Note: the PDK is modified. The flow below ran on ASAP7 with modified .lib files, in which the cells' delays, pin capacitances and power were randomly rescaled. The results are therefore not those of the original ASAP7. The other PDK files (.lef, .gds, wire RC) are unchanged.

--- config.mk ---
export PLATFORM = asap7
export DESIGN_NAME = fm_sequencer
export DESIGN_NICKNAME = d
export VERILOG_FILES = /design/src/rtl/fm_pkg.sv /design/src/rtl/fm_divider.sv /design/src/rtl/fm_sequencer.sv
export SDC_FILE = /design/constraint.sdc
export NUM_CORES = 1
export LEC_CHECK = 0
export ABC_AREA = 1
export BC_NLDM_LIB_FILES = /design/modified/asap7sc7p5t_AO_RVT_FF_nldm_211120.lib /design/modified/asap7sc7p5t_INVBUF_RVT_FF_nldm_220122.lib /design/modified/asap7sc7p5t_OA_RVT_FF_nldm_211120.lib /design/modified/asap7sc7p5t_SIMPLE_RVT_FF_nldm_211120.lib /design/modified/asap7sc7p5t_SEQ_RVT_FF_nldm_220123.lib
export BUFFER_PORTS_ARGS = -buffer_cell BUFx2_ASAP7_75t_R
export CAP_MARGIN = 20
export CORE_MARGIN = 1
export CORE_UTILIZATION = 60
export CORNER = BC
export CTS_BUF_LIST = BUFx2_ASAP7_75t_R
export CTS_CLUSTER_DIAMETER = 40
export CTS_CLUSTER_SIZE = 12
export DETAILED_ROUTE_END_ITERATION = 16
export PLACE_DENSITY = 0.85
export SLEW_MARGIN = 20
export SYNTH_ARGS = -nofsm -noshare
export SYNTH_HDL_FRONTEND = slang
export SYNTH_SLANG_ARGS = --single-unit
--- constraint.sdc ---
# times in ps, capacitances in fF
create_clock -name clk -period 275 [get_ports clk]
set_input_delay 13.75 -clock clk [delete_from_list [all_inputs] [get_ports clk]]
set_output_delay 13.75 -clock clk [all_outputs]
set_load 0.5 [all_outputs]
--- src/rtl/fm_pkg.sv ---
// Shared definitions for the frequency-multiplier sequencer: default widths,
// the sequencer state encoding and the autotrack deviation threshold.
package fm_pkg;

    localparam int FM_CNT_W       = 16;
    localparam int FM_MULT_W      = 4;
    localparam int FM_STATE_W     = 3;
    // A re-measured period is accepted once it deviates by more than period/8.
    localparam int FM_TRACK_SHIFT = 3;

    typedef enum logic [FM_STATE_W-1:0] {
        IDLE    = 3'd0,
        ARM     = 3'd1,
        SYNC    = 3'd2,
        MEASURE = 3'd3,
        DIVIDE  = 3'd4,
        RUN     = 3'd5,
        ERR     = 3'd6
    } fm_state_t;

endpackage

--- src/rtl/fm_divider.sv ---
// Sequential restoring divider: one quotient bit per cycle, MSB first.
// done pulses for one cycle CNT_W+1 cycles after start; clr abandons a
// division in flight without ever raising done.
module fm_divider
    import fm_pkg::*;
#(
    parameter int CNT_W  = FM_CNT_W,
    parameter int MULT_W = FM_MULT_W
) (
    input  logic              clk,
    input  logic              rst,
    input  logic              clr,
    input  logic              start,
    input  logic [CNT_W-1:0]  dividend,
    input  logic [MULT_W-1:0] divisor,
    output logic              done,
    output logic [CNT_W-1:0]  quotient
);

    localparam int STEP_W = $clog2(CNT_W + 1);

    logic [MULT_W-1:0] rem;
    logic [MULT_W-1:0] dsor;
    logic [CNT_W-1:0]  q;
    logic [STEP_W-1:0] steps;
    logic              running;
    logic [MULT_W:0]   trial;
    logic              fits;

    // Partial remainder shifted left with the next dividend bit brought in.
    assign trial    = {rem, q[CNT_W-1]};
    assign fits     = trial >= {1'b0, dsor};
    assign quotient = q;

    // Load on start, then CNT_W shift/subtract steps, then one done cycle.
    always_ff @(posedge clk or posedge rst) begin
        if (rst) begin
            rem     <= '0;
            dsor    <= '0;
            q       <= '0;
            steps   <= '0;
            running <= 1'b0;
            done    <= 1'b0;
        end else begin
            done <= 1'b0;
            if (clr) begin
                running <= 1'b0;
                steps   <= '0;
            end else if (start) begin
                rem     <= '0;
                q       <= dividend;
                dsor    <= divisor;
                steps   <= STEP_W'(CNT_W);
                running <= 1'b1;
            end else if (running) begin
                if (steps != '0) begin
                    q     <= {q[CNT_W-2:0], fits};
                    rem   <= fits ? MULT_W'(trial - {1'b0, dsor}) : trial[MULT_W-1:0];
                    steps <= steps - 1'b1;
                end else begin
                    done    <= 1'b1;
                    running <= 1'b0;
                end
            end
        end
    end

endmodule

--- src/rtl/fm_sequencer.sv ---
// Frequency-multiplier sequencer: measures the sip period, divides it by N
// and emits N evenly spaced fout pulses per period, re-phased on every rise.
// Optional build macro FM_SEQ_AUTOTRACK_EN: keep measuring in RUN and
// re-divide when the period drifts by more than period/8.
module fm_sequencer
    import fm_pkg::*;
#(
    parameter int CNT_W  = FM_CNT_W,
    parameter int MULT_W = FM_MULT_W
) (
    input  logic              clk,
    input  logic              rst,
    input  logic              sip,
    input  logic              adjust,
    input  logic [MULT_W-1:0] mult,
    output logic              fout,
    output logic              valid,
    output logic              busy,
    output logic              err,
    output logic [CNT_W-1:0]  period,
    output logic [CNT_W-1:0]  quot
);

    fm_state_t         state;
    fm_state_t         state_next;
    logic              sip_d;
    logic              rise;
    logic [CNT_W-1:0]  cnt;
    logic [CNT_W-1:0]  tick;
    logic [MULT_W-1:0] n_lat;
    logic [MULT_W-1:0] pcnt;
    logic [MULT_W-1:0] mult_eff;
    logic              cnt_full;
    logic              cnt_run;
    logic              div_start;
    logic              div_done;
    logic [CNT_W-1:0]  div_q;
    logic              quot_low;

    assign rise     = sip & ~sip_d;
    assign mult_eff = (mult == '0) ? MULT_W'(1) : mult;
    assign cnt_full = &cnt;
    assign quot_low = div_q < CNT_W'(2);

`ifdef FM_SEQ_AUTOTRACK_EN
    logic [CNT_W-1:0] dev;
    logic             retrack;

    assign dev     = (cnt > period) ? (cnt - period) : (period - cnt);
    assign retrack = dev > (period >> FM_TRACK_SHIFT);
    assign cnt_run = state inside {SYNC, MEASURE, DIVIDE, RUN};
`else
    assign cnt_run = state inside {SYNC, MEASURE};
`endif

    fm_divider #(
        .CNT_W  (CNT_W),
        .MULT_W (MULT_W)
    ) u_div (
        .clk      (clk),
        .rst      (rst),
        .clr      (adjust),
        .start    (div_start),
        .dividend (cnt),
        .divisor  (n_lat),
        .done     (div_done),
        .quotient (div_q)
    );

    // State register.
    always_ff @(posedge clk or posedge rst) begin
        if (rst) state <= IDLE;
        else     state <= state_next;
    end

    // Next state, divider start and status flags; adjust has top priority.
    always_comb begin
        state_next = state;
        div_start  = 1'b0;
        valid      = 1'b0;
        busy       = 1'b0;
        err        = 1'b0;
        case (state)
            IDLE: if (adjust) state_next = ARM;
            ARM:  if (!adjust) state_next = SYNC;
            SYNC: begin
                busy = 1'b1;
                if (adjust)    state_next = ARM;
                else if (rise) state_next = MEASURE;
            end
            MEASURE: begin
                busy = 1'b1;
                if (adjust) begin
                    state_next = ARM;
                end else if (rise) begin
                    div_start  = 1'b1;
                    state_next = DIVIDE;
                end else if (cnt_full) begin
                    state_next = ERR;
                end
            end
            DIVIDE: begin
                busy = 1'b1;
                if (adjust)        state_next = ARM;
                else if (div_done) state_next = quot_low ? ERR : RUN;
            end
            RUN: begin
                valid = 1'b1;
                if (adjust) state_next = ARM;
`ifdef FM_SEQ_AUTOTRACK_EN
                else if (div_done && quot_low) state_next = ERR;
                else if (rise)                 div_start  = retrack;
                else if (cnt_full)             state_next = ERR;
`endif
            end
            ERR: begin
                err = 1'b1;
                if (adjust) state_next = ARM;
            end
            default: state_next = IDLE;
        endcase
    end

    // Period counter, latched factor, results and the fout pulse generator.
    always_ff @(posedge clk or posedge rst) begin
        if (rst) begin
            sip_d  <= 1'b0;
            fout   <= 1'b0;
            period <= '0;
            quot   <= '0;
            cnt    <= '0;
            tick   <= '0;
            n_lat  <= MULT_W'(1);
            pcnt   <= '0;
        end else begin
            sip_d <= sip;
            fout  <= 1'b0;

            if (cnt_run) begin
                if (rise)           cnt <= CNT_W'(1);
                else if (!cnt_full) cnt <= cnt + 1'b1;
            end

            if (div_start) period <= cnt;

            if (!adjust && div_done && (state == DIVIDE || state == RUN))
                quot <= div_q;

            // pcnt starts at N so nothing fires in RUN before the first rise.
            if (state == ARM && !adjust) begin
                n_lat <= mult_eff;
                pcnt  <= mult_eff;
            end

            if (state == RUN && state_next == RUN) begin
                if (rise) begin
                    fout <= 1'b1;
                    tick <= quot - 1'b1;
                    pcnt <= MULT_W'(1);
                end else if (pcnt < n_lat) begin
                    if (tick == '0) begin
                        fout <= 1'b1;
                        pcnt <= pcnt + 1'b1;
                        tick <= quot - 1'b1;
                    end else begin
                        tick <= tick - 1'b1;
                    end
                end
            end
        end
    end

endmodule

--- asap7_excerpts/config.mk ---
# Excerpt of asap7/config.mk
# The design's config.mk overrides what is set with ?=.
export DONT_USE_CELLS          = *x1p*_ASAP7* *xp*_ASAP7*
export DONT_USE_CELLS          += SDF* ICG*
export PLACE_DENSITY ?= 0.60
export MIN_ROUTING_LAYER       ?= M2
export MIN_CLK_ROUTING_LAYER   ?= M4
export MAX_ROUTING_LAYER       ?= M7
--- asap7_excerpts/tech.lef ---
# Excerpt of asap7/lef/asap7_tech_1x_201209.lef
LAYER M2
  TYPE ROUTING ;
  DIRECTION HORIZONTAL ;
  WIDTH 0.018 ;
  PITCH 0.045 0.036 ;
END M2
LAYER M3
  TYPE ROUTING ;
  DIRECTION VERTICAL ;
  PITCH 0.036 ;
  WIDTH 0.018 ;
END M3
LAYER M4
  TYPE ROUTING ;
  DIRECTION HORIZONTAL ;
  PITCH 0.048 ;
  WIDTH 0.024 ;
END M4
LAYER M5
  TYPE ROUTING ;
  DIRECTION VERTICAL ;
  PITCH 0.048 ;
  WIDTH 0.024 ;
END M5
LAYER M6
  TYPE ROUTING ;
  DIRECTION HORIZONTAL ;
  PITCH 0.064 ;
  WIDTH 0.032 ;
END M6
LAYER M7
  TYPE ROUTING ;
  DIRECTION VERTICAL ;
  PITCH 0.064 ;
  WIDTH 0.032 ;
  TYPE ROUTING ;
  DIRECTION VERTICAL ;
END M7
# Excerpt of asap7/lef/asap7sc7p5t_28_R_1x_220121a.lef
SITE asap7sc7p5t
  CLASS CORE ;
  SIZE 0.054 BY 0.270 ;
END asap7sc7p5t
--- asap7_excerpts/setRC.tcl ---
# Excerpt of asap7/setRC.tcl
# Resistance in kohm and capacitance in fF, per um of wire. Final timing uses extracted values instead.
set_layer_rc -layer M2 -resistance 4.62311E-02 -capacitance 1.84542E-01
set_layer_rc -layer M3 -resistance 3.63251E-02 -capacitance 1.53955E-01
set_layer_rc -layer M4 -resistance 2.03083E-02 -capacitance 1.89434E-01
set_layer_rc -layer M5 -resistance 1.93005E-02 -capacitance 1.71593E-01
set_layer_rc -layer M6 -resistance 1.18619E-02 -capacitance 1.76146E-01
set_layer_rc -layer M7 -resistance 1.25311E-02 -capacitance 1.47030E-01
set_wire_rc -signal -resistance 3.23151E-02 -capacitance 1.73323E-01
set_wire_rc -clock -resistance 5.13971E-02 -capacitance 1.44549E-01
--- asap7_excerpts/modified/cells.lib ---
/* Modified .lib (not the original ASAP7 values) */
/* Excerpt of the modified library that the flow read. It holds, for a selection of cell families,
   the type with the most total area after synthesis (run 1). Some cells of the worst setup path
   after synthesis (run 1) are included. Some of that path's arcs have their delay table, with only
   the index points near the path's slews and loads. Of an arc's conditions, only those that set its
   delay on the path are kept. Further tables are examples, with their first few index points only.
   All files have the units and conditions of the first. Everything else is left out. */
/* /design/modified/asap7sc7p5t_AO_RVT_FF_nldm_211120.lib (modified) */
library (asap7sc7p5t_AO_RVT_FF_nldm_211120) {
  delay_model : table_lookup;
  capacitive_load_unit (1,ff);
  leakage_power_unit : "1pW";
  time_unit : "1ps";
  voltage_unit : "1V";
  nom_voltage : 0.77;
  lu_table_template (delay_template_7x7_x1) {
    variable_1 : input_net_transition;
    variable_2 : total_output_net_capacitance;
  }
  cell (AO21x1_ASAP7_75t_R) {
    area : 0.08748;
    leakage_power () {
      value : 171.412;
    }
    pin (Y) {
      direction : output;
      function : "(A1 * A2) + (B)";
      timing () {
        related_pin : "B";
        timing_sense : positive_unate;
        timing_type : combinational;
        when : "(!A1 * A2)";
        cell_fall (delay_template_7x7_x1) {
          index_1 ("5, 10, 20");
          index_2 ("0.72, 1.44, 2.88");
          values ( \
            "12.2884, 14.0785, 17.1883", \
            "13.2026, 14.994, 18.0946", \
            "14.9152, 16.7245, 19.8438" \
          );
        }
      }
    }
    pin (A1) {
      direction : input;
      capacitance : 0.582808;
      rise_capacitance : 0.582808;
      fall_capacitance : 0.574901;
    }
    pin (A2) {
      direction : input;
      capacitance : 0.596123;
      rise_capacitance : 0.596123;
      fall_capacitance : 0.595961;
    }
    pin (B) {
      direction : input;
      capacitance : 0.596395;
      rise_capacitance : 0.589209;
      fall_capacitance : 0.596395;
    }
  }
}
/* /design/modified/asap7sc7p5t_INVBUF_RVT_FF_nldm_220122.lib (modified) */
library (asap7sc7p5t_INVBUF_RVT_FF_nldm_211120) {
  lu_table_template (delay_template_7x7_x1) {
    variable_1 : input_net_transition;
    variable_2 : total_output_net_capacitance;
  }
  cell (BUFx2_ASAP7_75t_R) {
    area : 0.0729;
    leakage_power () {
      value : 227.014;
    }
    pin (Y) {
      direction : output;
      function : "A";
      timing () {
        related_pin : "A";
        timing_sense : positive_unate;
        timing_type : combinational;
        cell_rise (delay_template_7x7_x1) {
          index_1 ("5, 10, 20");
          index_2 ("1.44, 2.88, 5.76");
          values ( \
            "6.80149, 8.02727, 10.2009", \
            "7.61875, 8.84141, 11.0163", \
            "9.06708, 10.2821, 12.4515" \
          );
        }
      }
    }
    pin (A) {
      direction : input;
      capacitance : 0.628976;
      rise_capacitance : 0.628976;
      fall_capacitance : 0.62861;
    }
  }
  cell (INVx1_ASAP7_75t_R) {
    area : 0.04374;
    leakage_power () {
      value : 50.8813;
    }
    pin (Y) {
      direction : output;
      function : "!A";
      timing () {
        related_pin : "A";
        timing_sense : negative_unate;
        timing_type : combinational;
        cell_fall (delay_template_7x7_x1) {
          index_1 ("5, 10");
          index_2 ("0.72, 1.44");
          values ( \
            "3.89565, 5.2944", \
            "4.90566, 6.58747" \
          );
        }
      }
    }
    pin (A) {
      direction : input;
      capacitance : 0.635856;
      rise_capacitance : 0.635821;
      fall_capacitance : 0.635856;
    }
  }
}
/* /design/modified/asap7sc7p5t_OA_RVT_FF_nldm_211120.lib (modified) */
library (asap7sc7p5t_OA_RVT_FF_nldm_211120) {
  lu_table_template (delay_template_7x7_x1) {
    variable_1 : input_net_transition;
    variable_2 : total_output_net_capacitance;
  }
  power_lut_template (power_template_7x7_x1) {
    variable_1 : input_transition_time;
    variable_2 : total_output_net_capacitance;
  }
  cell (OAI21x1_ASAP7_75t_R) {
    area : 0.11664;
    leakage_power () {
      value : 160.256;
    }
    pin (Y) {
      direction : output;
      function : "(!A1 * !A2) + (!B)";
      internal_power () {
        related_pin : "B";
        when : "(!A1 * A2)";
        rise_power (power_template_7x7_x1) {
          index_1 ("5, 10");
          index_2 ("0.72, 1.44");
          values ( \
            "0.461781, 0.47071", \
            "0.451083, 0.456471" \
          );
        }
      }
    }
    pin (A1) {
      direction : input;
      capacitance : 1.48705;
      rise_capacitance : 1.48705;
      fall_capacitance : 1.4699;
    }
    pin (A2) {
      direction : input;
      capacitance : 1.2947;
      rise_capacitance : 1.29313;
      fall_capacitance : 1.2947;
    }
    pin (B) {
      direction : input;
      capacitance : 1.65467;
      rise_capacitance : 1.65392;
      fall_capacitance : 1.65467;
    }
  }
  cell (OAI22x1_ASAP7_75t_R) {
    area : 0.1458;
    pin (Y) {
      direction : output;
      function : "(!A1 * !A2) + (!B1 * !B2)";
      timing () {
        related_pin : "A1";
        timing_sense : negative_unate;
        timing_type : combinational;
        when : "(!A2 * B1 * !B2)";
        cell_rise (delay_template_7x7_x1) {
          index_1 ("5, 10");
          index_2 ("0.72, 1.44, 2.88");
          values ( \
            "4.8937, 6.20131, 8.72282", \
            "5.61638, 6.92017, 9.47258" \
          );
        }
      }
    }
    pin (A1) {
      direction : input;
      capacitance : 1.43717;
      rise_capacitance : 1.41755;
      fall_capacitance : 1.43717;
    }
    pin (A2) {
      direction : input;
      capacitance : 1.60223;
      rise_capacitance : 1.60223;
      fall_capacitance : 1.60108;
    }
    pin (B1) {
      direction : input;
      capacitance : 1.32527;
      rise_capacitance : 1.32361;
      fall_capacitance : 1.32527;
    }
    pin (B2) {
      direction : input;
      capacitance : 1.49911;
      rise_capacitance : 1.49911;
      fall_capacitance : 1.47937;
    }
  }
}
/* /design/modified/asap7sc7p5t_SIMPLE_RVT_FF_nldm_211120.lib (modified) */
library (asap7sc7p5t_SIMPLE_RVT_FF_nldm_250407) {
  lu_table_template (delay_template_7x7) {
    variable_1 : input_net_transition;
    variable_2 : total_output_net_capacitance;
  }
  power_lut_template (power_template_7x7) {
    variable_1 : input_transition_time;
    variable_2 : total_output_net_capacitance;
  }
  cell (AND3x1_ASAP7_75t_R) {
    area : 0.08748;
    cell_leakage_power : 121.227;
    leakage_power () {
      value : 121.227;
    }
    pin (Y) {
      direction : output;
      function : "(A * B * C)";
      timing () {
        related_pin : "A";
        timing_sense : positive_unate;
        timing_type : combinational;
        cell_rise (delay_template_7x7) {
          index_1 ("5, 10, 20");
          index_2 ("0.72, 1.44");
          values ( \
            "14.7516, 17.1492", \
            "15.9277, 18.3119", \
            "18.2589, 20.6556" \
          );
        }
      }
    }
    pin (A) {
      direction : input;
      capacitance : 0.529191;
      rise_capacitance : 0.528462;
      fall_capacitance : 0.529191;
    }
    pin (B) {
      direction : input;
      capacitance : 0.496082;
      rise_capacitance : 0.496082;
      fall_capacitance : 0.487034;
    }
    pin (C) {
      direction : input;
      capacitance : 0.522788;
      rise_capacitance : 0.522788;
      fall_capacitance : 0.513117;
    }
  }
  cell (FAx1_ASAP7_75t_R) {
    area : 0.20412;
    cell_leakage_power : 318.492;
    leakage_power () {
      value : 318.492;
    }
    pin (CON) {
      direction : output;
      function : "(!A * !B) + (!A * !CI) + (!B * !CI)";
      timing () {
        related_pin : "CI";
        timing_sense : negative_unate;
        timing_type : combinational;
        when : "(!A * B)";
        cell_rise (delay_template_7x7) {
          index_1 ("10, 20");
          index_2 ("0.72, 1.44");
          values ( \
            "7.3011, 9.21568", \
            "8.81113, 10.7171" \
          );
        }
      }
    }
    pin (SN) {
      direction : output;
      function : "(A * B * !CI) + (A * !B * CI) + (!A * B * CI) + (!A * !B * !CI)";
    }
    pin (A) {
      direction : input;
      capacitance : 2.24761;
      rise_capacitance : 2.24761;
      fall_capacitance : 2.24554;
    }
    pin (B) {
      direction : input;
      capacitance : 2.46618;
      rise_capacitance : 2.46258;
      fall_capacitance : 2.46618;
    }
    pin (CI) {
      direction : input;
      capacitance : 1.81642;
      rise_capacitance : 1.81394;
      fall_capacitance : 1.81642;
    }
  }
  cell (NAND2x1_ASAP7_75t_R) {
    area : 0.08748;
    cell_leakage_power : 189.129;
    leakage_power () {
      value : 189.129;
    }
    pin (Y) {
      direction : output;
      function : "(!A) + (!B)";
      timing () {
        related_pin : "A";
        timing_sense : negative_unate;
        timing_type : combinational;
        cell_rise (delay_template_7x7) {
          index_1 ("5, 10, 20");
          index_2 ("0.72, 1.44, 2.88");
          values ( \
            "4.34277, 5.46403, 7.64361", \
            "5.26063, 6.38859, 8.58301", \
            "6.88481, 8.2269, 10.5078" \
          );
        }
      }
      internal_power () {
        related_pin : "B";
        rise_power (power_template_7x7) {
          index_1 ("5, 10, 20");
          index_2 ("0.72, 1.44");
          values ( \
            "0.3082, 0.336963", \
            "0.281097, 0.306051", \
            "0.271515, 0.286444" \
          );
        }
      }
    }
    pin (A) {
      direction : input;
      capacitance : 1.32715;
      rise_capacitance : 1.32715;
      fall_capacitance : 1.28573;
    }
    pin (B) {
      direction : input;
      capacitance : 1.32908;
      rise_capacitance : 1.3271;
      fall_capacitance : 1.32908;
    }
  }
  cell (NOR2x1_ASAP7_75t_R) {
    area : 0.08748;
    cell_leakage_power : 82.1125;
    leakage_power () {
      value : 82.1125;
    }
    pin (Y) {
      direction : output;
      function : "(!A * !B)";
      timing () {
        related_pin : "A";
        timing_sense : negative_unate;
        timing_type : combinational;
        cell_fall (delay_template_7x7) {
          index_1 ("10, 20");
          index_2 ("2.88, 5.76");
          values ( \
            "10.168, 15.1867", \
            "12.4941, 17.5435" \
          );
        }
      }
    }
    pin (A) {
      direction : input;
      capacitance : 1.1766;
      rise_capacitance : 1.13697;
      fall_capacitance : 1.1766;
    }
    pin (B) {
      direction : input;
      capacitance : 1.19253;
      rise_capacitance : 1.19253;
      fall_capacitance : 1.19041;
    }
  }
  cell (OR4x1_ASAP7_75t_R) {
    area : 0.10206;
    cell_leakage_power : 99.7035;
    leakage_power () {
      value : 99.7035;
    }
    pin (Y) {
      direction : output;
      function : "(A) + (B) + (C) + (D)";
      timing () {
        related_pin : "A";
        timing_sense : positive_unate;
        timing_type : combinational;
        cell_rise (delay_template_7x7) {
          index_1 ("5, 10, 20");
          index_2 ("0.72, 1.44");
          values ( \
            "5.43731, 6.55997", \
            "6.21421, 7.33822", \
            "7.28514, 8.43156" \
          );
        }
      }
    }
    pin (A) {
      direction : input;
      capacitance : 0.794885;
      rise_capacitance : 0.794885;
      fall_capacitance : 0.79301;
    }
    pin (B) {
      direction : input;
      capacitance : 0.74251;
      rise_capacitance : 0.728594;
      fall_capacitance : 0.74251;
    }
    pin (C) {
      direction : input;
      capacitance : 0.740924;
      rise_capacitance : 0.725596;
      fall_capacitance : 0.740924;
    }
    pin (D) {
      direction : input;
      capacitance : 0.762836;
      rise_capacitance : 0.746171;
      fall_capacitance : 0.762836;
    }
  }
  cell (TIEHIx1_ASAP7_75t_R) {
    area : 0.04374;
    cell_leakage_power : 1.85942;
    leakage_power () {
      value : 1.85942;
    }
    pin (H) {
      direction : output;
      function : "1";
    }
  }
  cell (XOR2x2_ASAP7_75t_R) {
    area : 0.16038;
    cell_leakage_power : 277.587;
    leakage_power () {
      value : 277.587;
    }
    pin (Y) {
      direction : output;
      function : "(A * !B) + (!A * B)";
      timing () {
        related_pin : "A";
        timing_sense : positive_unate;
        timing_type : combinational;
        when : "!B";
        cell_fall (delay_template_7x7) {
          index_1 ("5, 10, 20");
          index_2 ("1.44, 2.88");
          values ( \
            "17.624, 20.047", \
            "19.0675, 21.4884", \
            "22.0625, 24.4705" \
          );
        }
      }
    }
    pin (A) {
      direction : input;
      capacitance : 0.91616;
      rise_capacitance : 0.845221;
      fall_capacitance : 0.91616;
    }
    pin (B) {
      direction : input;
      capacitance : 0.995201;
      rise_capacitance : 0.995201;
      fall_capacitance : 0.989184;
    }
  }
}
/* /design/modified/asap7sc7p5t_SEQ_RVT_FF_nldm_220123.lib (modified) */
library (asap7sc7p5t_SEQ_RVT_FF_nldm_220123) {
  lu_table_template (delay_template_7x7) {
    variable_1 : input_net_transition;
    variable_2 : total_output_net_capacitance;
  }
  power_lut_template (passive_power_template_7x1) {
    variable_1 : input_transition_time;
  }
  cell (DFFASRHQNx1_ASAP7_75t_R) {
    area : 0.37908;
    leakage_power () {
      value : 249.779;
    }
    pin (QN) {
      direction : output;
      function : "IQN";
      timing () {
        related_pin : "CLK";
        timing_sense : non_unate;
        timing_type : rising_edge;
        cell_fall (delay_template_7x7) {
          index_1 ("5, 10, 20");
          index_2 ("0.72, 1.44, 2.88");
          values ( \
            "22.2787, 24.6688, 28.5215", \
            "23.2133, 25.6065, 29.4596", \
            "24.9226, 27.3121, 31.1705" \
          );
        }
      }
    }
    pin (CLK) {
      direction : input;
      capacitance : 0.447805;
      rise_capacitance : 0.447805;
      fall_capacitance : 0.447633;
      internal_power () {
        when : "(!D * !RESETN * !SETN * !QN)";
        rise_power (passive_power_template_7x1) {
          index_1 ("5, 10, 20");
          values ( \
            "0.42147, 0.415372, 0.409465" \
          );
        }
      }
    }
    pin (D) {
      direction : input;
      capacitance : 0.554852;
      rise_capacitance : 0.554852;
      fall_capacitance : 0.552255;
    }
    pin (RESETN) {
      direction : input;
      capacitance : 0.714589;
      rise_capacitance : 0.714589;
      fall_capacitance : 0.71227;
    }
    pin (SETN) {
      direction : input;
      capacitance : 1.03637;
      rise_capacitance : 1.03428;
      fall_capacitance : 1.03637;
    }
    ff (IQN,IQNN) {
      clear : "!SETN";
      clocked_on : "CLK";
      next_state : "!D";
      preset : "!RESETN";
    }
  }
}
The following results are with the modified .lib, not the original.
* Cells and area after synthesis (run 1), for the excerpt's cell types
** Instances and area
- DFFASRHQNx1 :: count 108, area of all instances 40.941 µm²
- NAND2x1 :: count 106, area of all instances 9.273 µm²
- OAI21x1 :: count 67, area of all instances 7.815 µm²
- NOR2x1 :: count 89, area of all instances 7.786 µm²
- AO21x1 :: count 60, area of all instances 5.249 µm²
- INVx1 :: count 103, area of all instances 4.505 µm²
- XOR2x2 :: count 21, area of all instances 3.368 µm²
- OR4x1 :: count 19, area of all instances 1.939 µm²
- BUFx2 :: count 13, area of all instances 0.948 µm²
- OAI22x1 :: count 4, area of all instances 0.583 µm²
- AND3x1 :: count 5, area of all instances 0.437 µm²
- FAx1 :: count 2, area of all instances 0.408 µm²
- TIEHIx1 :: count 1, area of all instances 0.044 µm²
- other types (25) :: count 130, area of all instances 15.265 µm²
- all cells :: count 728, area of all instances 98.561 µm²

* Slew, load and delay along the worst setup path after synthesis (run 1)
No wires, ideal clock.
** Launch
- Path type :: flip-flop to flip-flop
- Launch clock arrival :: 0.0 ps
** Arc by arc
- DFFASRHQNx1 :: timing arc CLK -> QN, edge in and out rise -> fall, input transition 0.0 ps, fanout 2, output load 2.12 fF, cell delay 25.5 ps
- INVx1 :: timing arc A -> Y, edge in and out fall -> rise, input transition 13.9 ps, fanout 4, output load 5.48 fF, cell delay 17.3 ps
- AO22x1 :: timing arc A1 -> Y, edge in and out rise -> rise, input transition 28.8 ps, fanout 1, output load 0.64 fF, cell delay 16.1 ps
- INVx1 :: timing arc A -> Y, edge in and out rise -> fall, input transition 7.3 ps, fanout 1, output load 0.41 fF, cell delay 3.7 ps
- AO22x1 :: timing arc B1 -> Y, edge in and out fall -> fall, input transition 3.7 ps, fanout 1, output load 1.82 fF, cell delay 17.2 ps
- FAx1 :: timing arc CI -> CON, edge in and out fall -> rise, input transition 11.0 ps, fanout 1, output load 1.14 fF, cell delay 8.6 ps
- NOR2x1 :: timing arc A -> Y, edge in and out rise -> fall, input transition 14.8 ps, fanout 4, output load 3.61 fF, cell delay 12.6 ps
- INVx1 :: timing arc A -> Y, edge in and out fall -> rise, input transition 17.1 ps, fanout 4, output load 4.04 fF, cell delay 15.0 ps
- OAI21x1 :: timing arc B -> Y, edge in and out rise -> fall, input transition 22.5 ps, fanout 1, output load 0.60 fF, cell delay 6.3 ps
- AO21x1 :: timing arc B -> Y, edge in and out fall -> fall, input transition 7.4 ps, fanout 1, output load 0.92 fF, cell delay 13.2 ps
- XOR2x2 :: timing arc A -> Y, edge in and out fall -> fall, input transition 6.7 ps, fanout 1, output load 1.44 fF, cell delay 18.1 ps
- OAI22x1 :: timing arc A1 -> Y, edge in and out fall -> rise, input transition 8.0 ps, fanout 1, output load 0.55 fF, cell delay 5.0 ps
** At the end point
- Arrival :: 158.6 ps
- Data required time :: 265.8 ps
- Slack :: 107.2 ps

The following results are with the modified .lib, not the original.
==> results of run 1 <==
[cell type report]
| class | instances | area [sq um] | area share [%] |
|---|---|---|---|
| multi-input combinational | 480 | 50.0 | 45.5 |
| sequential | 108 | 40.9 | 37.3 |
| inverter | 115 | 5.35 | 4.87 |
| tie | 108 | 4.72 | 4.30 |
| timing repair buffer | 58 | 4.36 | 3.97 |
| tap | 94 | 2.74 | 2.49 |
| clock inverter | 7 | 1.06 | 0.969 |
| clock buffer | 9 | 0.656 | 0.597 |
[flip-flops by register name, summed over array words and instances, names as in the netlist, 3 cells and up]
name / flops
cnt: 16
n_lat: 4
pcnt: 4
period: 16
quot: 16
state: 3
tick: 16
u_div.dsor: 4
u_div.quotient: 16
u_div.rem: 4
u_div.steps: 5
[through the flow]
| stage | utilization, % | power [W] | setup WS [ps] |
|---|---|---|---|
| detailed placement | 66.4 | 0.00195 | 98.7 |
| CTS | 67.9 | 0.00219 | 96.4 |
| finish | 67.9 | 0.00219 | 91.6 |
| global route | 67.9 | 0.00226 | 86.4 |
| floorplan | - | 0.00183 | 67.7 |
| global placement | 66.4 | 0.00194 | 104 |
[worst min path at each step]
stage / startpoint / end / depth (start not counted)
floorplan: sip / sip_d / 0
global placement: sip / sip_d / 1
detailed placement: sip / sip_d / 1
CTS: mult[1] / n_lat[1] / 4
global route: rst / n_lat[2] / 3
finish: rst / n_lat[2] / 3
[logic make-up after synthesis]
group | Yosys count | share of synthesized area, %
AND/OR/NAND/NOR | 274 | 26.7
AO/OA/AOI/OAI | 176 | 19.1
buffers and inverters | 139 | 7.65
flip-flops | 108 | 41.5
XOR/XNOR | 26 | 4.26
adder cells (fa/ha/maj) | 4 | 0.680
other | 1 | 0.0444
[metal layers]
metal	GRT usage, %	vias up	share of wire [%]
M1	-	2500	-
M7	0	-	0
M5	1.86	0	1.8
M6	0	0	0
M3	21.1	317	52
M2	24.2	3524	37
M4	2.35	38	8.6
[cells in the final DEF (no fill, tap or decap), types with 4 or more instances in the layout]
cell and instances:
AND3x1_ASAP7_75t_R 5, AO21x1_ASAP7_75t_R 60, AOI21x1_ASAP7_75t_R 21, BUFx2_ASAP7_75t_R 62
BUFx3_ASAP7_75t_R 4, DFFASRHQNx1_ASAP7_75t_R 108, INVx1_ASAP7_75t_R 103, INVx2_ASAP7_75t_R 8
INVx4_ASAP7_75t_R 5, NAND2x1_ASAP7_75t_R 106, NAND2x2_ASAP7_75t_R 7, NAND3x1_ASAP7_75t_R 11
NOR2x1_ASAP7_75t_R 89, NOR2x2_ASAP7_75t_R 4, OA21x2_ASAP7_75t_R 17, OAI21x1_ASAP7_75t_R 67
OAI22x1_ASAP7_75t_R 4, OR2x2_ASAP7_75t_R 13, OR3x1_ASAP7_75t_R 9, OR4x1_ASAP7_75t_R 19
TIEHIx1_ASAP7_75t_R 108, XOR2x2_ASAP7_75t_R 21
[power groups by stage]
stage          Clock (W)  Combinational, W  Sequential [W]
2_1_floorplan          0          0.000715         0.00112
3_3_place_gp           0          0.000788         0.00115
3_5_place_dp           0          0.000800         0.00115
4_1_cts         0.000252          0.000804         0.00113
5_1_grt         0.000267          0.000844         0.00114
6_report        0.000248          0.000803         0.00113
[worst reg2reg max path, stage by stage, from the launching register on]
cell                     delay [ps]
DFFASRHQNx1_ASAP7_75t_R          37
NAND2x2_ASAP7_75t_R               8
OR3x1_ASAP7_75t_R                22
OR5x1_ASAP7_75t_R                26
NAND2x2_ASAP7_75t_R              26
INVx2_ASAP7_75t_R                42
NAND2x1_ASAP7_75t_R               8
NAND2x1_ASAP7_75t_R               4
NAND2x1_ASAP7_75t_R               5
NAND2x1_ASAP7_75t_R               4
==> run_results.csv, run 1 <==
group,metric,value,unit
worst_setup_path,critPathTopFamily,"simple AND/OR/NAND/NOR gates",
grt,pin_count_of_the_biggest_net_entering_global_routing,109,
clocking,cts_sinks,108,
place,dpl_cell_area,107,sq um
status,status,"complete, but fails checks",
die,coreArea,162,sq um
worst_setup_path,required,302,ps
synth,synth_sequential_area_ratio,41.5,%
clocking,cts_max_path_buffers,2,
timing,timing.slew.headroom,50.2,%
grt,globalRouteOverflowTotal,0,
synth,syn-mean-instance-area,0.135,sq um
timing,setup_viol,0,
routing,viasPerCell,6.52,
worst_setup_path,critical-path-top-cell-by-count,"NAND2x1_ASAP7_75t_R",
clocking,post_cts_hold_buffer_count,8,
cells_and_area,final_net_count,890,
power_and_ir_drop,power.switching_fraction,39.9,%
timing,slew_violations,0,
place,dp.cells,953,
cells_and_area,layout_cell_area_excl_fill,110,sq um
die,die_area,220,sq um
synth,most_used_flip_flop_cell_after_synthesis,"DFFASRHQNx1_ASAP7_75t_R",
clocking,post_cts_resized,0,
timing,max_freq,5.45,GHz
min_path,hp-class,"in2async",
timing,final.setup.tns,0,ps
worst_setup_path,rr_worst_depth,9,
worst_setup_path,cp_endpoint_kind,"flop",
grt,wire_length_of_the_first_global_routing_pass,2860,um
routing,wl_per_cell,1.74,um
clocking,worst_skew_pair.late_latency,29,ps
synth,yosysMostFrequentCell,"DFFASRHQNx1_ASAP7_75t_R",
clocking,htree_num_levels,3,
power_and_ir_drop,clock_power_share,11.4,%
worst_setup_path,path_max_fanout,28,
clocking,clock_tree.root_cell,"BUFx2_ASAP7_75t_R",
cells_and_area,layout_fillers,853,
routing,detail_route.wirelength,1710,um
synth,ys_ff_latch,108,
worst_setup_path,cp.buffers_inverters,1,
status,failed_checks,"hold timing",
routing,drt.antenna.violating_nets,0,
routing,drt_first_pass_iters,4,
power_and_ir_drop,irDropWorstVdd,0.00573,V
routing,detailroute.wirelength.m3,894,um
timing,timing.clock.skew,4.31,ps
synth,yosys-top-cells-area,"DFFASRHQNx1_ASAP7_75t_R (42%), NAND2x1_ASAP7_75t_R (9.4%), OAI21x1_ASAP7_75t_R (7.9%)",
timing,finalHoldViolCount,2,
clocking,post-cts-setup-buffers,0,
die,dieHeight,14.8,um
synth,synth.distinct_cells,38,
power_and_ir_drop,power.share.sequential,51.9,%
worst_setup_path,cpMaxStageDelayCell,"DFFASRHQNx1_ASAP7_75t_R",
worst_setup_path,worst-path-stages,9,
place,dp_hpwl,1300,um
synth,syn-instance-count,728,
routing,drcViolationCount,0,
timing,grt_setup_unrepaired,"false",
cells_and_area,drive_above_1_share,18.1,%
synth,yosysWarnings,1,
cells_and_area,syn2layout_area_growth,11.5,%
die,io_pins,44,
routing,detailedRoute.firstIterationViolations,156,
timing,layout_worst_path_cycle_share,66.7,%
worst_setup_path,worst_r2r_startpoint,"tick[0]",
cells_and_area,antenna_cells_inserted,0,
clocking,tritoncts,"done",
die,floorplan.die.width,14.8,um
worst_setup_path,cp.arrival,210,ps
synth,netlist.area_leader.share,41.5,%
routing,detailroute.wirelength.m4,147,um
synth,cell_area_after_synthesis,98.6,sq um
clocking,number_of_buffers_created_by_cts,9,
routing,detailroute.via_count,6379,
synth,synth_area_leader_cell,"DFFASRHQNx1_ASAP7_75t_R",
worst_setup_path,worst_path_largest_cell_delay,37,ps
worst_setup_path,crit_type,"reg2reg",
timing,period_minus_slack,183,ps
routing,wirelength_m2,631,um
worst_setup_path,r2r-end,"tick[2]",
place,portBuffers,43,
clocking,clk_pin_slew,21,ps
grt,number_of_global_route_vias_before_repair,6005,
power_and_ir_drop,p_per_area,19900,mW/mm^2
power_and_ir_drop,comb_power_share,36.8,%
worst_setup_path,critical_path.startpoint_type,"flop",
worst_setup_path,cp-endpoint,"tick[2]",
worst_setup_path,crit_path_cell_chain,"NAND2x2 -> OR3x1 -> OR5x1 -> NAND2x2 -> INVx2 -> NAND2x1 -> NAND2x1 -> NAND2x1 -> NAND2x1",
synth,postSynth.asyncResetShare,100,%
power_and_ir_drop,internal_power,0.00131,W
timing,timing_worst_slew_pin_value,159,ps
die,placementRows,47,
cells_and_area,layoutNonFillerInstCount,979,
place,finalWeightedCongestion,0.568,
worst_setup_path,r2r_slack,92,ps
power_and_ir_drop,power.net_switching,0.000872,W
grt,groute.usage.overall,10.1,%
die,floorplan.initialDensity,60.9,%
worst_setup_path,cp-startpoint,"tick[0]",
power_and_ir_drop,power.leakage,98.4,nW
timing,hold_slack,-3.18,ps
run,max-cap-violations,0,
synth,synth.cells.most_frequent,"DFFASRHQNx1_ASAP7_75t_R (108), NAND2x1_ASAP7_75t_R (106), INVx1_ASAP7_75t_R (103)",
(Power assumes the default switching activity.)
==> run 2: changes to the inputs <==
--- a/config.mk
+++ b/config.mk
@@ -10,13 +10,13 @@
 export BUFFER_PORTS_ARGS = -buffer_cell BUFx2_ASAP7_75t_R
 export CAP_MARGIN = 20
 export CORE_MARGIN = 1
-export CORE_UTILIZATION = 60
+export CORE_UTILIZATION = 57
 export CORNER = BC
 export CTS_BUF_LIST = BUFx2_ASAP7_75t_R
 export CTS_CLUSTER_DIAMETER = 40
 export CTS_CLUSTER_SIZE = 12
 export DETAILED_ROUTE_END_ITERATION = 16
-export PLACE_DENSITY = 0.85
+export PLACE_DENSITY = 0.84
 export SLEW_MARGIN = 20
 export SYNTH_ARGS = -nofsm -noshare
 export SYNTH_HDL_FRONTEND = slang
==> constraint.sdc (replaced) <==
# times in ps, capacitances in fF
create_clock -name clk -period 150 [get_ports clk]
set_input_delay 7.5 -clock clk [delete_from_list [all_inputs] [get_ports clk]]
set_output_delay 7.5 -clock clk [all_outputs]
set_load 0.5 [all_outputs]
The following results are with the modified .lib, not the original.
==> run_results.csv, run 2 (synthesis results as in run 1) <==
group,metric,value,unit
status,status,"finished, final reports clean",
place,portBuffers,43,
worst_setup_path,cp_endpoint_kind,"flop",
worst_setup_path,crit_path_cell_chain,"INVx4 -> NAND2x2 -> OR4x1 -> BUFx6f -> NOR2x1 -> AO21x1 -> AO21x1",
timing,layout_worst_path_cycle_share,99.2,%
die,floorplan.initialDensity,58.0,%
min_path,hold-path-endpoint,"sip_d",
power_and_ir_drop,power.leakage,111,nW
place,finalWeightedCongestion,0.579,
die,floorplan.die.width,15.1,um
clocking,clk_pin_slew,21,ps
cells_and_area,layout_cell_area_excl_fill,114,sq um
worst_setup_path,cp.arrival,167,ps
clocking,worst_skew_pair.late_latency,29,ps
die,io_pins,44,
die,die_area,229,sq um
routing,detailedRoute.firstIterationViolations,117,
grt,globalRouteOverflowTotal,0,
cells_and_area,drive_above_1_share,22.6,%
grt,pin_count_of_the_biggest_net_entering_global_routing,68,
timing,timing.clock.skew,5.01,ps
worst_setup_path,crit_type,"reg2reg",
worst_setup_path,cpMaxStageDelayCell,"DFFASRHQNx1_ASAP7_75t_R",
cells_and_area,layout_fillers,895,
worst_setup_path,critical_path.startpoint_type,"flop",
timing,max_freq,6.72,GHz
place,dp.cells,982,
routing,drcViolationCount,0,
routing,detail_route.wirelength,1720,um
clocking,cts_sinks,108,
routing,viasPerCell,6.45,
worst_setup_path,critical-path-top-cell-by-count,"AO21x1_ASAP7_75t_R",
cells_and_area,layout_common_cells,"DFFASRHQNx1_ASAP7_75t_R (108), TIEHIx1_ASAP7_75t_R (108), NAND2x1_ASAP7_75t_R (106), INVx1_ASAP7_75t_R (100), NOR2x1_ASAP7_75t_R (89)",
die,dieHeight,15.1,um
power_and_ir_drop,irDropWorstVdd,0.00900,V
timing,setup_viol,0,
worst_setup_path,required,169,ps
routing,drt_first_pass_iters,4,
worst_setup_path,path_max_fanout,45,
timing,timing.slew.headroom,62.8,%
clocking,cts_max_path_buffers,2,
power_and_ir_drop,p_per_area,36300,mW/mm^2
worst_setup_path,r2r-end,"u_div.quotient[0]",
worst_setup_path,cp.buffers_inverters,2,
min_path,worst_hold_path.num_cells,5,
clocking,tritoncts,"done",
clocking,clock_tree.root_cell,"BUFx2_ASAP7_75t_R",
routing,wl_per_cell,1.67,um
min_path,hold_path_startpoint,"sip",
place,dp_hpwl,1310,um
grt,wire_length_of_the_first_global_routing_pass,2870,um
worst_setup_path,critPathTopFamily,"simple AND/OR/NAND/NOR gates",
clocking,htree_num_levels,3,
grt,number_of_global_route_vias_before_repair,6057,
timing,final.setup.tns,0,ps
timing,finalHoldViolCount,0,
worst_setup_path,rr_worst_depth,7,
timing,grt_setup_unrepaired,"true",
clocking,number_of_buffers_created_by_cts,9,
timing,slew_violations,0,
worst_setup_path,worst_r2r_startpoint,"state[1]",
die,coreArea,170,sq um
cells_and_area,syn2layout_area_growth,15.8,%
grt,groute.usage.overall,9.56,%
run,max-cap-violations,0,
cells_and_area,final_net_count,936,
timing,hold_slack,3.12,ps
timing,timing_worst_slew_pin_value,119,ps
worst_setup_path,worst_path_largest_cell_delay,32,ps
timing,period_minus_slack,149,ps
routing,detailroute.via_count,6620,
cells_and_area,antenna_cells_inserted,0,
min_path,hp-class,"in2reg",
die,placementRows,48,
routing,drt.antenna.violating_nets,0,
place,dpl_cell_area,110,sq um
worst_setup_path,r2r_slack,1,ps
cells_and_area,layoutNonFillerInstCount,1027,
## run 2: worst register-to-register path, stage delays in order, from the launching register on
cell	delay [ps]
DFFASRHQNx1_ASAP7_75t_R	32
INVx4_ASAP7_75t_R	11
NAND2x2_ASAP7_75t_R	6
OR4x1_ASAP7_75t_R	19
BUFx6f_ASAP7_75t_R	13
NOR2x1_ASAP7_75t_R	35
AO21x1_ASAP7_75t_R	13
AO21x1_ASAP7_75t_R	11
## run 2: final cells by class
class	count	area (sq um)	share of cell area, %
clock inverters	7	1.09	0.958
tie cells	108	4.72	4.14
flip-flops and latches	108	40.9	35.9
well taps	96	2.80	2.45
multi-input cells	480	50.1	43.9
repair buffers	104	8.49	7.43
inverters	115	5.38	4.71
clock buffers	9	0.656	0.575
## run 2: timing repair
item                                    4_1_cts  5_1_grt
pin swaps                                     0        0
hold buffers                                 19        0
setup buffers                                 1        9
hold endpoints to repair                     19        0
gates resized for setup                       0        0
endpoints found under the setup margin        1        4
## run 2: per-layer routing
metal,track usage [%],routed length (um),up-vias
M6,0,0,0
M3,20.8,928,306
M2,21.8,623,3685
M4,2.12,138,38
M7,0,0,-
M5,1.76,29,0
M1,-,-,2591
## run 2: power breakdown
part           switching [W]  internal [W]
clock               0.000370     0.0000892
combinational       0.000932      0.000745
sequential          0.000332       0.00168
## run 2: worst max-delay path by stage
stage | start | slack (ps) | depth (start not counted) | end
final | state[1] | 1 | 7 | u_div.quotient[0]
after global routing | u_div.rem[0] | -3 | 11 | u_div.rem[2]
after CTS | u_div.rem[0] | 2 | 11 | u_div.rem[2]
after detailed placement | u_div.rem[0] | 4 | 11 | u_div.rem[2]
after global placement | u_div.rem[0] | 6 | 11 | u_div.rem[2]
after floorplan | u_div.rem[0] | -5 | 11 | u_div.rem[2]
## run 2: metrics by stage
step                setup slack (ps)  total power (W)  utilization [%]
CTS                             2.12          0.00414             66.6
detailed placement              3.70          0.00368             64.8
finish                          1.23          0.00414             67.1
global placement                6.37          0.00366             64.8
floorplan                      -5.19          0.00336                -
global route                   -2.75          0.00428             67.1
==> run 3: changes to the inputs <==
--- a/config.mk
+++ b/config.mk
@@ -20,4 +20,6 @@
 export SLEW_MARGIN = 20
 export SYNTH_ARGS = -nofsm -noshare
 export SYNTH_HDL_FRONTEND = slang
+export SYNTH_HIERARCHICAL = 1
+export SYNTH_MINIMUM_KEEP_SIZE = 0
 export SYNTH_SLANG_ARGS = --single-unit
The following results are with the modified .lib, not the original.
==> run_results.csv, run 3 <==
group,metric,value,unit
cells_and_area,layout.cells.most_common,"NAND2x1_ASAP7_75t_R",
place,dp_hpwl,1390,um
synth,synth.cells.most_frequent,"NAND2x1_ASAP7_75t_R (154), INVx1_ASAP7_75t_R (126), DFFASRHQNx1_ASAP7_75t_R (108)",
clocking,clock_tree.root_cell,"BUFx2_ASAP7_75t_R",
power_and_ir_drop,p_per_area,39500,mW/mm^2
worst_setup_path,cp.buffers_inverters,3,
power_and_ir_drop,finalPower,0.00468,W
routing,drcViolationCount,0,
run,max-cap-violations,0,
clocking,tritoncts,"done",
die,coreArea,179,sq um
worst_setup_path,critical_path.startpoint_type,"flop",
clocking,post-cts-setup-buffers,0,
routing,drt_first_pass_iters,4,
grt,global_route.usage.m3,19.4,%
status,failed_checks,"hold timing",
grt,grt_util_m2,21.9,%
routing,viasPerCell,6.35,
die,io_pins,44,
worst_setup_path,cp-startpoint,"pcnt[2]",
grt,pin_count_of_the_biggest_net_entering_global_routing,78,
worst_setup_path,cpMaxStageDelayCell,"DFFASRHQNx1_ASAP7_75t_R",
timing,period_minus_slack,142,ps
cells_and_area,final_net_count,989,
worst_setup_path,rr_worst_depth,10,
timing,finalHoldViolCount,3,
place,finalWeightedCongestion,0.555,
worst_setup_path,worst_r2r_startpoint,"pcnt[2]",
timing,timing.slew.headroom,43.1,%
grt,number_of_global_route_vias_before_repair,6348,
worst_setup_path,cp-endpoint,"tick[4]",
synth,most_used_flip_flop_cell_after_synthesis,"DFFASRHQNx1_ASAP7_75t_R",
cells_and_area,layout_common_cells,"NAND2x1_ASAP7_75t_R (145), INVx1_ASAP7_75t_R (126), DFFASRHQNx1_ASAP7_75t_R (108), TIEHIx1_ASAP7_75t_R (108), NOR2x1_ASAP7_75t_R (74)",
synth,yosysWarnings,33,
grt,wire_length_of_the_first_global_routing_pass,2970,um
grt,grt-busiest-layer,"M2",
cells_and_area,drive_above_1_share,25.1,%
clocking,cts_max_path_buffers,2,
status,status,"complete, but fails checks",
cells_and_area,syn2layout_area_growth,13.1,%
die,dieHeight,15.6,um
timing,grt_setup_unrepaired,"false",
worst_setup_path,r2r-end,"tick[4]",
synth,yosysMostFrequentCell,"NAND2x1_ASAP7_75t_R",
worst_setup_path,path_max_fanout,21,
timing,timing_worst_slew_pin_value,182,ps
synth,cell_area_after_synthesis,105,sq um
synth,synth_sequential_area_ratio,39.1,%
clocking,cts_sinks,108,
place,pre_cts_slack,11.8,ps
timing,max_freq,7.05,GHz
clocking,number_of_buffers_created_by_cts,9,
die,placementRows,49,
synth,ys_ff_latch,108,
worst_setup_path,cp.arrival,161,ps
grt,groute.usage.overall,9.24,%
die,floorplan.die.width,15.6,um
synth,yosys-top-cells-area,"DFFASRHQNx1_ASAP7_75t_R (39%), NAND2x1_ASAP7_75t_R (13%), OAI21x1_ASAP7_75t_R (6.9%)",
synth,syn-instance-count,802,
synth,synth.distinct_cells,40,
cells_and_area,antenna_cells_inserted,0,
worst_setup_path,r2r_slack,8,ps
synth,netlist.area_leader.share,39.1,%
die,floorplan.initialDensity,58.6,%
worst_setup_path,required,169,ps
place,portBuffers,43,
routing,wl_per_cell,1.64,um
clocking,htree_num_levels,3,
timing,setup_viol,0,
worst_setup_path,cp_endpoint_kind,"flop",
clocking,clk_pin_slew,19,ps
routing,detailedRoute.firstIterationViolations,125,
timing,smallest_setup_slack_after_layout,8.14,ps
timing,slew_violations,0,
synth,syn-mean-instance-area,0.131,sq um
worst_setup_path,critical-path-top-cell-by-count,"NAND2x1_ASAP7_75t_R",
timing,layout_worst_path_cycle_share,94.6,%
timing,timing.clock.skew,3.27,ps
clocking,post_cts_resized,0,
routing,detailroute.via_count,6879,
die,die_area,242,sq um
power_and_ir_drop,power.leakage,124,nW
worst_setup_path,critPathTopFamily,"flip-flops",
clocking,worst_skew_pair.late_latency,27,ps
worst_setup_path,worst_path_largest_cell_delay,33,ps
worst_setup_path,worst-path-stages,10,
routing,drt.antenna.violating_nets,0,
timing,hold_slack,-0.542,ps
synth,postSynth.asyncResetShare,100,%
worst_setup_path,crit_type,"reg2reg",
grt,globalRouteOverflowTotal,0,
worst_setup_path,crit_path_cell_chain,"INVx1 -> NAND2x1 -> MAJx2 -> OAI21x1 -> NAND2x1 -> INVx1 -> OR2x2 -> BUFx6f -> NAND2x1 -> OA21x2",
power_and_ir_drop,irDropWorstVdd,0.0112,V
min_path,hp-class,"in2async",
synth,synth_area_leader_cell,"DFFASRHQNx1_ASAP7_75t_R",
routing,detail_route.wirelength,1770,um
grt,m4_usage,1.49,%
[run 3: cell types whose count changed after synthesis, sizes merged, moves of 5 or more]
cell   before  now
NOR2       93   82
AO21       61   46
NAND2     113  169
OR2        13   20
OAI21      67   62
INV       115  138
AOI21      21   13
OA21       17   40
[run 3: layer usage]
layer  wire, um  share of wire [%]
M7            0                  0
M3          930                 52
M4          136                7.7
M5           33                1.9
M6            0                  0
M2          673                 38
[run 3: worst register-to-register path: stages (launching register included)]
cell                     delay (ps)
DFFASRHQNx1_ASAP7_75t_R          33
INVx1_ASAP7_75t_R                15
NAND2x1_ASAP7_75t_R               6
MAJx2_ASAP7_75t_R                 9
OAI21x1_ASAP7_75t_R              10
NAND2x1_ASAP7_75t_R               6
INVx1_ASAP7_75t_R                10
OR2x2_ASAP7_75t_R                12
BUFx6f_ASAP7_75t_R                8
NAND2x1_ASAP7_75t_R              16
OA21x2_ASAP7_75t_R               10
[run 3: worst min-delay path by stage]
stage          startpoint  endpoint  depth (start not counted)
4_1_cts           mult[3]  n_lat[3]                          5
3_3_place_gp          sip     sip_d                          1
6_report              rst   tick[1]                          4
2_1_floorplan         sip     sip_d                          0
5_1_grt           mult[3]  n_lat[3]                          5
3_5_place_dp          sip     sip_d                          1
[run 3: cell families (layout without fill, tap and decap cells)]
logic type | Yosys count | count (layout) | share of synthesized area (%)
xor gates and xnor gates | 27 | 27 | 4.16
adders and majority gates | 3 | 3 | 0.446
buffers and inverters | 166 | 243 | 8.88
DFF | 108 | 108 | 39.1
and+or+nand+nor | 331 | 331 | 30.7
other | 2 | 108 | 0.0835
AOI/OAI and AO/OA | 165 | 165 | 16.6
[run 3: cell type report]
cell class	instances	area [sq um]
fillers	942	60.1
multi-input cells	526	55.0
flip-flops and latches	108	40.9
repair buffers	89	7.41
inverters	138	6.44
tie cells	108	4.72
well taps	98	2.86
clock buffers	13	0.948
clock inverters	3	0.160
[run 3: repair_timing]
item                                   CTS  global route
setup endpoints to repair                0             0
endpoints found under the hold margin   51             0
hold buffers                            15             0
[run 3: where the power goes]
part | switching, W | total (W) | leakage (nW) | internal, W
combinational | 0.00126 | 0.00222 | 106 | 0.000959
sequential | 0.000347 | 0.00205 | 16.0 | 0.00171
clock | 0.000319 | 0.000414 | 1.60 | 0.0000942
[run 3: stage by stage]
step           setup TNS (ps)  cell area [sq um]  utilization (%)  std cells
2_1_floorplan           -30.6                110                -        908
3_3_place_gp                0                116             65.1       1052
3_5_place_dp                0                116             65.1       1052
4_1_cts                     0                118             66.3       1083
5_1_grt                     0                118             66.3       1083
6_report                    0                118             66.3       1083
